<file path="config.mk">
export PLATFORM = ihp-sg13g2
export DESIGN_NAME = fifo_read_ctrl
export DESIGN_NICKNAME = d
export VERILOG_FILES = /design/src/rtl/fifo_read_ctrl.sv
export SDC_FILE = /design/constraint.sdc
export NUM_CORES = 1
export LEC_CHECK = 0
export BUFFER_PORTS_ARGS = -buffer_cell sg13g2_buf_2
export CAP_MARGIN = 20
export CORE_MARGIN = 20
export CORE_UTILIZATION = 40
export DETAILED_ROUTE_END_ITERATION = 16
export GPL_ROUTABILITY_DRIVEN = 0
export SYNTH_ARGS = -nofsm -noshare
export SYNTH_HDL_FRONTEND = slang
export SYNTH_SLANG_ARGS = --single-unit
</file>
<file path="constraint.sdc">
create_clock -name clk -period 1.4 [get_ports clk]
set_input_delay 0.28 -clock clk [delete_from_list [all_inputs] [get_ports clk]]
set_output_delay 0.28 -clock clk [all_outputs]
set_load 0.01 [all_outputs]
</file>
<file path="src/rtl/fifo_read_ctrl.sv">
// Read-side controller for a per-port packet FIFO. It walks each committed entry through
// the memory's combinational read port and streams the bytes out on a valid/ready link.
module fifo_read_ctrl #(
  parameter int unsigned DEPTH     = 3,
  parameter int unsigned WIDTH     = 11,
  parameter int unsigned UWIDTH    = 8,
  parameter int unsigned PTR_SZ    = 2,
  parameter int unsigned PTR_IN_SZ = 4
) (
  input  logic                 clk,
  input  logic                 resetn,
  input  logic                 pkt_commit,
  output logic                 read_en,
  output logic [PTR_SZ-1:0]    raddr,
  output logic [PTR_IN_SZ-1:0] raddr_in,
  input  logic [UWIDTH-1:0]    rdata,
  output logic [UWIDTH-1:0]    tx_data,
  output logic                 tx_valid,
  input  logic                 tx_ready,
  output logic                 tx_last,
  output logic                 pkt_release,
  output logic [PTR_SZ:0]      count,
  output logic                 len_err,
  output logic                 ovf
);

  localparam int unsigned CntW = PTR_SZ + 1;
  localparam int unsigned IdxW = PTR_IN_SZ + 1;

  localparam logic [UWIDTH-1:0]    MaxLenU  = UWIDTH'(WIDTH - 2);
  localparam logic [PTR_IN_SZ-1:0] MaxLenI  = PTR_IN_SZ'(WIDTH - 2);
  localparam logic [CntW-1:0]      DepthCnt = CntW'(DEPTH);
  localparam logic [PTR_SZ-1:0]    LastPtr  = PTR_SZ'(DEPTH - 1);

  typedef enum logic [1:0] {StIdle, StLen, StSend, StDrain} state_e;

  state_e                state_q, state_d;
  logic [PTR_SZ-1:0]     rd_ptr_q, rd_ptr_d;
  logic [CntW-1:0]       count_q, count_d;
  logic [PTR_IN_SZ-1:0]  len_q, len_d;
  logic [PTR_IN_SZ-1:0]  idx_q, idx_d;
  logic [UWIDTH-1:0]     tx_data_q, tx_data_d;
  logic                  tx_valid_q, tx_valid_d;
  logic                  tx_last_q, tx_last_d;
  logic                  release_q, release_d;
  logic                  len_err_q, len_err_d;
  logic                  ovf_q, ovf_d;

  logic [IdxW-1:0] idx_ext;
  logic [IdxW-1:0] last_idx;
  logic            load;
  logic            is_last;

  assign idx_ext  = {1'b0, idx_q};
  assign last_idx = {1'b0, len_q} + IdxW'(1);
  assign is_last  = (idx_ext == last_idx);
  // A new byte may be loaded whenever the output register is empty or being drained.
  assign load     = (state_q == StSend) && (idx_ext <= last_idx) && (!tx_valid_q || tx_ready);

  always_comb begin
    state_d    = state_q;
    rd_ptr_d   = rd_ptr_q;
    len_d      = len_q;
    idx_d      = idx_q;
    tx_data_d  = tx_data_q;
    tx_valid_d = tx_valid_q;
    tx_last_d  = tx_last_q;
    release_d  = 1'b0;
    len_err_d  = 1'b0;
    read_en    = 1'b0;
    raddr_in   = '0;

    case (state_q)
      StIdle: begin
        if (count_q != '0) begin
          state_d = StLen;
        end
      end
      StLen: begin
        read_en  = 1'b1;
        raddr_in = PTR_IN_SZ'(1);
        if (rdata > MaxLenU) begin
          len_d     = MaxLenI;
          len_err_d = 1'b1;
        end else begin
          len_d = PTR_IN_SZ'(rdata);
        end
        idx_d   = '0;
        state_d = StSend;
      end
      StSend: begin
        raddr_in = idx_q;
        if (load) begin
          read_en    = 1'b1;
          tx_data_d  = rdata;
          tx_valid_d = 1'b1;
          tx_last_d  = is_last;
          idx_d      = idx_q + PTR_IN_SZ'(1);
          if (is_last) begin
            state_d = StDrain;
          end
        end
      end
      StDrain: begin
        if (tx_ready) begin
          tx_valid_d = 1'b0;
          tx_last_d  = 1'b0;
          release_d  = 1'b1;
          rd_ptr_d   = (rd_ptr_q == LastPtr) ? '0 : rd_ptr_q + PTR_SZ'(1);
          state_d    = StIdle;
        end
      end
      default: state_d = StIdle;
    endcase
  end

  // Occupancy: a same-cycle commit and release cancel, so a commit is only dropped when
  // the FIFO is full and nothing is leaving.
  always_comb begin
    count_d = count_q;
    ovf_d   = ovf_q;
    if (pkt_commit && !release_d) begin
      if (count_q == DepthCnt) begin
        ovf_d = 1'b1;
      end else begin
        count_d = count_q + CntW'(1);
      end
    end else if (!pkt_commit && release_d) begin
      count_d = count_q - CntW'(1);
    end
  end

  always_ff @(posedge clk or negedge resetn) begin
    if (!resetn) begin
      state_q    <= StIdle;
      rd_ptr_q   <= '0;
      count_q    <= '0;
      len_q      <= '0;
      idx_q      <= '0;
      tx_data_q  <= '0;
      tx_valid_q <= 1'b0;
      tx_last_q  <= 1'b0;
      release_q  <= 1'b0;
      len_err_q  <= 1'b0;
      ovf_q      <= 1'b0;
    end else begin
      state_q    <= state_d;
      rd_ptr_q   <= rd_ptr_d;
      count_q    <= count_d;
      len_q      <= len_d;
      idx_q      <= idx_d;
      tx_data_q  <= tx_data_d;
      tx_valid_q <= tx_valid_d;
      tx_last_q  <= tx_last_d;
      release_q  <= release_d;
      len_err_q  <= len_err_d;
      ovf_q      <= ovf_d;
    end
  end

  assign raddr       = rd_ptr_q;
  assign tx_data     = tx_data_q;
  assign tx_valid    = tx_valid_q;
  assign tx_last     = tx_last_q;
  assign pkt_release = release_q;
  assign count       = count_q;
  assign len_err     = len_err_q;
  assign ovf         = ovf_q;

endmodule

</file>
==> results of run 1 <==
-- registers in the layout, summed over array words and instances, names as in the netlist --
name / flops
tx_last: 1
len_q: 4
tx_valid: 1
len_err: 1
raddr: 2
idx_q: 4
tx_data: 8
pkt_release: 1
ovf: 1
count: 3
state_q: 2
-- cell usage after synthesis (all sizes together), types with 3 or more instances --
master	instances
dfrbpq	28
o21ai	20
mux2	14
nand2	14
buf	8
inv	8
nand2b	8
nor2b	8
nor2	7
nor3	7
a21oi	6
and2	6
a21o	5
nand3	5
nor4	3
-- worst max-delay path: stages (launching register included) --
cell	delay (ns)
dfrbpq_2	0.20
xor2_1	0.14
mux2_1	0.19
a21o_1	0.14
a21o_1	0.13
or2_1	0.13
nand2_2	0.04
buf_2	0.09
-- logic make-up after synthesis --
group                     Yosys count
DFF                                28
muxes                              14
and+or+nand+nor                    66
xor gates and xnor gates            1
buffers and inverters              16
AOI/OAI and AO/OA                  33
-- worst paths after layout --
| kind | end | cells past startpoint | from | slack, ns |
|---|---|---|---|---|
| max | read_en | 7 | idx_q[2] | -0.13 |
| min | count[2] | 2 | pkt_commit | 0.28 |
| max reg2reg | idx_q[0] | 8 | idx_q[2] | -0.01 |
| min reg2reg | ovf | 2 | ovf | 0.29 |
| max in group asynchronous | len_q[0] | 2 | resetn | 0.80 |
| min in group asynchronous | tx_last | 1 | resetn | 0.30 |
-- repair_timing --
action / in CTS / in global routing
endpoints found under the setup margin: 2 / 15
resized for setup: 4 / 9
pin swaps: 3 / 5
setup buffers: 4 / 2
-- power by group through the flow --
stage	Clock [mW]	Sequential, mW	Combinational [mW]
global route	0.325	1.65	1.40
global placement	0	1.62	1.16
finish	0.289	1.63	1.28
floorplan	0	1.64	0.771
detailed placement	0	1.64	1.20
CTS	0.299	1.63	1.26
-- layer usage --
layer / up-vias / GRT usage [%] / share of wire, %
Metal1: 681 / - / -
Metal2: 552 / 15.3 / 62
Metal3: 37 / 6.86 / 34
Metal4: 2 / 0 / 3.1
Metal5: - / 0 / 0.054
-- metrics by stage --
| step | hold slack [ns] | worst slack [ns] |
|---|---|---|
| finish | 0.277 | -0.128 |
| global route | 0.271 | -0.212 |
| CTS | 0.270 | -0.125 |
| detailed placement | 0.284 | 0.0115 |
| global placement | 0.275 | 0.0757 |
| floorplan | 0.284 | -0.0270 |
-- layout make-up --
cell class | count | area share, %
Inverter | 8 | 1.35
Timing Repair Buffer | 59 | 16.1
Sequential cell | 28 | 42.7
Multi-Input combinational cell | 114 | 37.7
Clock buffer | 5 | 2.25
==> reports/metrics.yaml, run 1 <==
floorplan:
  die_area_um2: 14900
  die_h_um: 122
  taps: 0
  fp.dieW_um: 122
  core_um2: 6520
  io_pins: 35
  rows: 21
  start_util_pct: 41.5
flow_run:
  cap_violations: 0
worst_setup_path:
  crit_path_start_kind: "flip-flop"
  required_ns: 1.12
  crit_path_end_kind: "output pin"
  path_class: "flip-flop to output pin"
  crit_arrival_ns: 1.25
  crit_fanout: 3
synthesis:
  synth_top_area_share_pct: 50.7
  syn-num-nets: 170
  synth_comb_area_leader: "simple AND/OR/NAND/NOR gates"
  synth_area_leader_cell: "dfrbpq_1"
  synth_xor_area_share_pct: 0.537
  synth_cell_types: 24
  synthCells: 158
  avgSynthCellArea_um2: 17.1
  netlist_area_um2: 2710
  yosys-mux-area-fraction_pct: 9.39
  synth_ff_type: "dfrbpq_1"
  synth-simple-area-share_pct: 21.9
  ys_seq_area_share_pct: 50.7
  synthTopCellsByArea: "dfrbpq_1, mux2_1, o21ai_1, nand2_1, nand2b_1"
  ys_ff_latch: 28
  synth_compound_area_share_pct: 12.0
  synth_warnings: 1
power_and_ir_drop:
  clockPowerShare_pct: 9.1
  power_density_nw_per_um2: 989
  p_int_mw: 2.28
  pwr-share-seq_pct: 50.9
  net-switching-power_uw: 919
  vdd_drop_max_mv: 5.27
  swShare_pct: 28.8
  power_mw: 3.19
  p_leak_nw: 223
  comb_power_share_pct: 40.0
route:
  remaining_drc_errors: 0
  ant_nets: 0
  wl_per_cell_um: 25.8
  wl_metal4_um: 170
  dr.pass1.iters: 4
  drt_iter0_drc: 60
  drt-total-wl_um: 5510
  wl_metal3_um: 1900
  num_vias: 1272
  avgViaCountPerCell: 5.94
  wl_metal2_um: 3440
status:
  status: "finished, violations left"
  violations: "setup timing"
global_route:
  grtUsageTotal_pct: 5.27
  antenna_found_initial: 0
  grt-ovfl-total: 0
  grt_pass1_vias: 1278
  grt_pass1_wl_um: 8420
  grt_max_degree: 9
finish:
  fin_util_pct: 49.6
  num_antenna_cells: 0
  final_common_cell: "buf_2"
  final_nets: 228
  n_fill_cell: 380
  final_cell_mix: "buf_2, dfrbpq_1, o21ai_1, buf_1, mux2_1"
  register_area_um2: 1380
  fin_cells: 214
  stdcell_area_um2: 3230
  multiInputGateArea_um2: 1220
  drive_gt1_share_pct: 25.2
  synthToLayoutAreaGrowth_pct: 19.5
timing:
  drv_fanout: 0
  grt_setup_unrepaired: "yes"
  fin_tns_setup_ns: -0.139
  fmax_mhz: 654
  tightest_slew_ns: 0.229
  maxSlewViolCount: 0
  skew_ns: 0.00688
  hold_viol: 0
  worst_slack_ns: -0.128
  relSlewSlack_pct: 90.9
  post-route-period-util_pct: 109
  setup_violations: 2
  min_period_ns: 1.53
clock_tree:
  cts_tree: "built"
  clk_latency_ns: 0.19
  cts.reportedPaths.clkPinSlew_ns: 0.05
  clk_path_buf_depth: 2
  cts_buffers: 5
  cts_hold_buf: 0
  htree_levels: 2
  root_buffer: "buf_4"
  clock_sinks: 28
placement:
  place_area_um2: 3070
  dp.cells: 205
  place_hpwl_um: 4350
  io_buffers: 34
min_path:
  hold_class: "primary input to flip-flop"
Note: power is estimated with default switching activity, not from simulation.
==> inputs of run 2 (changes only) <==
==> constraint.sdc (replaced) <==
create_clock -name clk -period 1.6 [get_ports clk]
set_input_delay 0.32 -clock clk [delete_from_list [all_inputs] [get_ports clk]]
set_output_delay 0.32 -clock clk [all_outputs]
set_load 0.01 [all_outputs]
==> reports/metrics.yaml, run 2 (synthesis results as in run 1) <==
finish:
  multiInputGateArea_um2: 1210  # was 1220 um2
  drive_gt1_share_pct: 23.1  # was 25.2%
  fin_cells: 212  # was 214
  num_antenna_cells: 0  # unchanged
  largest_reg_flops: 8  # unchanged
  final_common_cell: "buf_2"  # unchanged
  synthToLayoutAreaGrowth_pct: 17.7  # was 19.5%
  fin_util_pct: 48.9  # was 49.6%
  final_nets: 226  # was 228
  register_area_um2: 1370  # was 1380 um2
  stdcell_area_um2: 3180  # was 3230 um2
  n_fill_cell: 379  # was 380
  final_cell_mix: "buf_2, dfrbpq_1, o21ai_1, buf_1"  # was buf_2, dfrbpq_1, o21ai_1, buf_1, mux2_1
power_and_ir_drop:
  vdd_drop_max_mv: 7.86  # was 5.27 mV
  power_density_nw_per_um2: 855  # was 989 nW/um2
  p_leak_nw: 226  # was 223 nW
  power_mw: 2.72  # was 3.19 mW
timing:
  relSlewSlack_pct: 90.9  # about the same
  skew_ns: 0.00413  # was 0.00688 ns
  post-route-period-util_pct: 99.3
  tightest_slew_ns: 0.228  # was 0.229 ns
  fmax_mhz: 629
  min_period_ns: 1.59
  drv_fanout: 0  # unchanged
  setup_violations: 0  # was 2
  grt_setup_unrepaired: "yes"  # unchanged
  maxSlewViolCount: 0  # unchanged
  fin_tns_setup_ns: 0  # was -0.139 ns
  hold_viol: 0  # unchanged
route:
  num_vias: 1261  # was 1272
  drt_iter0_drc: 58  # was 60
  remaining_drc_errors: 0  # unchanged
  dr.pass1.iters: 4  # unchanged
  wl_per_cell_um: 24.3  # was 25.8 um
  drt-total-wl_um: 5150  # was 5510 um
  ant_nets: 0  # unchanged
  avgViaCountPerCell: 5.95  # was 5.94
worst_setup_path:
  crit_arrival_ns: 1.27  # was 1.25 ns
  crit_path_end_kind: "output pin"  # unchanged
  path_class: "flip-flop to output pin"  # unchanged
  crit_fanout: 3  # unchanged
  required_ns: 1.28  # was 1.12 ns
  crit_path_start_kind: "flip-flop"  # unchanged
clock_tree:
  cts_buffers: 5  # unchanged
  root_buffer: "buf_4"  # unchanged
  clock_sinks: 28  # unchanged
  clk_path_buf_depth: 2  # unchanged
  cts_tree: "built"  # unchanged
  cts_hold_buf: 0  # unchanged
  cts.reportedPaths.clkPinSlew_ns: 0.05  # about the same
  htree_levels: 2  # unchanged
  clk_latency_ns: 0.19  # about the same
global_route:
  grt_pass1_wl_um: 8140  # was 8420 um
  grt-ovfl-total: 0  # unchanged
  grt_pass1_vias: 1275  # was 1278
  antenna_found_initial: 0  # unchanged
  grt_max_degree: 9  # unchanged
  grtUsageTotal_pct: 5.07  # was 5.27%
status:
  status: "finished clean"  # was finished, violations left
floorplan:
  io_pins: 35  # unchanged
  die_h_um: 122  # unchanged
  die_area_um2: 14900  # unchanged
  taps: 0  # unchanged
  core_um2: 6520  # unchanged
  rows: 21  # unchanged
  start_util_pct: 41.5  # unchanged
  fp.dieW_um: 122  # unchanged
min_path:
  hold_class: "flip-flop to flip-flop"  # was primary input to flip-flop
placement:
  io_buffers: 34  # unchanged
  place_area_um2: 3030  # was 3070 um2
  place_hpwl_um: 4040  # was 4350 um
  dp.cells: 201  # was 205
flow_run:
  cap_violations: 0  # unchanged
## run 2: changes by cell type in the layout (fill, tap and decap cells not counted), sizes merged
cell  previous run  this run
buf             64        62
## run 2: layout make-up
type | instances | share of cell area (%)
sequential | 28 | 43.1
multi-input combinational | 114 | 38.1
timing repair buffer | 57 | 15.1
clock buffer | 5 | 2.28
inverter | 8 | 1.37
## run 2: final timing paths
check,slack (ns),from,endpoint,cells after the start
setup / recovery,0.01,idx_q[2],read_en,7
hold / removal,0.29,ovf,ovf,2
setup reg to reg,0.13,idx_q[2],idx_q[3],10
hold reg to reg,0.29,ovf,ovf,2
max in group asynchronous,0.98,resetn,len_q[3],2
min in group asynchronous,0.36,resetn,tx_last,1
## run 2: metrics by stage
stage | hold slack (ns) | setup slack [ns]
2_1_floorplan | 0.284 | 0.109
3_3_place_gp | 0.276 | 0.170
3_5_place_dp | 0.280 | 0.122
4_1_cts | 0.288 | -0.00943
5_1_grt | 0.307 | -0.0731
6_report | 0.286 | 0.0112
## run 2: routing by layer
layer	track usage (%)	wire, um	part of all wire (%)
Metal4	0	167	3.2
Metal5	0	0	0
Metal3	7.15	1990	39
Metal2	14.0	2990	58
## run 2: repair_timing
item / CTS / global route
resized for setup: 2 / 6
setup buffers: 6 / 0
endpoints found under the setup margin: 1 / 7
pin swaps: 3 / 1
## run 2: worst max-delay path: stages (launching register included)
cell	delay, ns
dfrbpq_2	0.20
xor2_1	0.15
mux2_1	0.19
a21o_1	0.14
a21o_1	0.13
or2_1	0.13
nand2_1	0.04
buf_2	0.09
## run 2: report_power, final
| group | internal [mW] | switching [mW] | total, mW |
|---|---|---|---|
| sequential | 1.29 | 0.136 | 1.43 |
| combinational | 0.535 | 0.501 | 1.04 |
| clock | 0.116 | 0.140 | 0.256 |
==> inputs of run 3 (changes only) <==
--- a/config.mk
+++ b/config.mk
@@ -5,6 +5,7 @@
 export SDC_FILE = /design/constraint.sdc
 export NUM_CORES = 1
 export LEC_CHECK = 0
+export ABC_AREA = 1
 export BUFFER_PORTS_ARGS = -buffer_cell sg13g2_buf_2
 export CAP_MARGIN = 20
 export CORE_MARGIN = 20
==> reports/metrics.yaml, run 3 <==
route:
  num_vias: 1205  # was 1261
  wl_per_cell_um: 21.1  # was 24.3 um
  drt_iter0_drc: 30  # was 58
  remaining_drc_errors: 0  # unchanged
  ant_nets: 0  # unchanged
  drt-total-wl_um: 4680  # was 5150 um
  dr.pass1.iters: 4  # unchanged
  avgViaCountPerCell: 5.43  # was 5.95
floorplan:
  die_area_um2: 14500  # was 14900 um2
  taps: 0  # unchanged
  die_h_um: 120  # was 122 um
  io_pins: 35  # unchanged
  rows: 20  # was 21
  start_util_pct: 42.6  # was 41.5%
  fp.dieW_um: 120  # was 122 um
  core_um2: 6060  # was 6520 um2
timing:
  hold_viol: 0  # unchanged
  fmax_mhz: 669  # was 629 MHz
  min_period_ns: 1.49  # was 1.59 ns
  maxSlewViolCount: 0  # unchanged
  tightest_slew_ns: 0.221  # was 0.228 ns
  post-route-period-util_pct: 93.4  # was 99.3%
  relSlewSlack_pct: 91.2  # was 90.9%
  drv_fanout: 0  # unchanged
  skew_ns: 0.00604  # was 0.00413 ns
  whs_ns: 0.296  # was 0.286 ns
  setup_violations: 0  # unchanged
placement:
  io_buffers: 34  # unchanged
  place_area_um2: 2930  # was 3030 um2
  place_hpwl_um: 3770  # was 4040 um
finish:
  stdcell_area_um2: 3050  # was 3180 um2
  synthToLayoutAreaGrowth_pct: 18.2  # was 17.7%
  drive_gt1_share_pct: 23.4  # was 23.1%
  final_cell_mix: "buf_2, nand2_1, dfrbpq_1"  # was buf_2, dfrbpq_1, o21ai_1, buf_1
  largest_reg_flops: 8  # unchanged
  n_fill_cell: 381  # was 379
  final_nets: 236  # was 226
  num_antenna_cells: 0  # unchanged
  final_common_cell: "buf_2"  # unchanged
synthesis:
  synth_cell_types: 19  # was 24
  synthTopCellsByArea: "dfrbpq_1, nand2_1, nor2_1, inv_1, o21ai_1"  # was dfrbpq_1, mux2_1, o21ai_1, nand2_1, nand2b_1
  avgSynthCellArea_um2: 15.0  # was 17.1 um2
  synth_top_area_share_pct: 53.1  # was 50.7%
  netlist_area_um2: 2580  # was 2710 um2
  synth_area_leader_cell: "dfrbpq_1"  # unchanged
  syn-num-nets: 184  # was 170
  ys_seq_area_share_pct: 53.1  # was 50.7%
  ys_ff_latch: 28  # unchanged
  synth_common_cells: "nand2_1, dfrbpq_1, inv_1"  # was dfrbpq_1, o21ai_1, mux2_1, nand2_1
  synthCells: 172  # was 158
  synth_warnings: 1  # unchanged
  synth_ff_type: "dfrbpq_1"  # unchanged
  synth.most_common_cell: "nand2_1"  # was dfrbpq_1
clock_tree:
  cts_tree: "built"  # unchanged
  clk_path_buf_depth: 2  # unchanged
  clk_latency_ns: 0.20  # was 0.19 ns
  clock_sinks: 28  # unchanged
  cts_hold_buf: 0  # unchanged
  cts.reportedPaths.clkPinSlew_ns: 0.05  # about the same
  htree_levels: 2  # unchanged
  root_buffer: "buf_4"  # unchanged
  cts_buffers: 5  # unchanged
global_route:
  grt_max_degree: 9  # unchanged
  grtUsageTotal_pct: 4.78  # was 5.07%
  antenna_found_initial: 0  # unchanged
  grt_pass1_wl_um: 7480  # was 8140 um
  grt-ovfl-total: 0  # unchanged
  grt_pass1_vias: 1267  # was 1275
min_path:
  hold-path-cell-count: 2  # unchanged
  hold_class: "flip-flop to flip-flop"  # unchanged
worst_setup_path:
  path_class: "flip-flop to output pin"  # unchanged
  slowest_stage: "dfrbpq_2"  # unchanged
  crit_arrival_ns: 1.17  # was 1.27 ns
  crit_cells: 10  # was 7
  crit_fanout: 5  # was 3
  cp_top_family: "simple AND/OR/NAND/NOR gates"  # was compound AO/OA/AOI/OAI gates
  cp_slowest_stage_delay_ns: 0.22  # was 0.20 ns
  worstPathCellList: "nand3_1 > buf_4 > nand2_2 > nor2_2 > nor2_2 > nand3_1 > nand3_1 > nand2_2 > nand2_2 > buf_2"  # was xor2_1 > mux2_1 > a21o_1 > a21o_1 > or2_1 > nand2_1 > buf_2
  reg2reg_depth: 12  # was 10
  required_ns: 1.28  # about the same
  cp_num_buf_inv: 2  # was 1
  crit_path_end_kind: "output pin"  # unchanged
  crit_path_start_kind: "flip-flop"  # unchanged
power_and_ir_drop:
  p_leak_nw: 197  # was 226 nW
  power_density_nw_per_um2: 847  # was 855 nW/um2
  power_mw: 2.59  # was 2.72 mW
  vdd_drop_max_mv: 7.84  # was 7.86 mV
flow_run:
  cap_violations: 0  # unchanged
status:
  status: "finished clean"  # unchanged
[run 3: changes by cell type after synthesis, moves of 4 or more]
cell,delta
nor2b_1,-5
a21oi_1,+4
nand2b_1,-6
o21ai_1,-5
buf_1,-4
nand2_1,+17
nand3_1,+8
a21o_1,-4
and2_1,-6
inv_1,+17
nor2_1,+16
nor3_1,-6
nand2_2,+5
mux2_1,-9
[run 3: where the power goes]
group	switching [mW]	internal (mW)	total [mW]
Clock	0.145	0.116	0.260
Combinational	0.489	0.389	0.879
Sequential	0.115	1.33	1.45
[run 3: cell families (layout without fill, tap and decap cells)]
family	Yosys count	after routing	share of synthesized area (%)
simple gates	82	82	25.6
flops	28	28	53.1
compound gates	27	27	9.69
buf+inv	26	76	5.83
mux	5	5	3.51
xor+xnor	4	4	2.25
[run 3: worst paths after layout]
check | start | end | slack (ns)
max | len_q[0] | read_en | 0.11
min | tx_data[2] | tx_data[2] | 0.30
max reg2reg | len_q[0] | idx_q[3] | 0.29
min reg2reg | tx_data[2] | tx_data[2] | 0.30
max in group asynchronous | resetn | tx_data[7] | 0.95
min in group asynchronous | resetn | state_q[0] | 0.36
[run 3: final cells by class]
type	instances	area, um2	share of cell area (%)
Timing Repair Buffer	46	405	13.3
Multi-Input combinational cell	118	1070	34.9
Inverter	25	136	4.46
Clock buffer	5	72.6	2.38
Sequential cell	28	1380	45.0
[run 3: metal layers]
metal   vias up  wire length, um  global-route usage, %
Metal5        -                0                      0
Metal4        0               39                      0
Metal3       12             2040                   7.79
Metal2      523             2590                   11.8
Metal1      670                -                      -
[run 3: what timing repair did]
item                       CTS  global route
gates resized for setup      0             3
setup endpoints to repair    0             2
setup buffers                0             5
[run 3: through the flow]
step,setup TNS (ns),instances,setup slack (ns),utilization (%)
finish,0,222,0.105,50.4
global route,-0.00250,222,-0.00250,50.4
CTS,0,217,0.00315,49.5
detailed placement,0,212,0.220,48.3
global placement,0,212,0.265,48.3
floorplan,0,172,0.355,-
[run 3: worst register-to-register path, delay by kind of cell (launching register included)]
family,cells,stage delay (ns)
buf+inv,2,0.25
flops,1,0.22
compound gates,1,0.08
simple gates,9,0.63
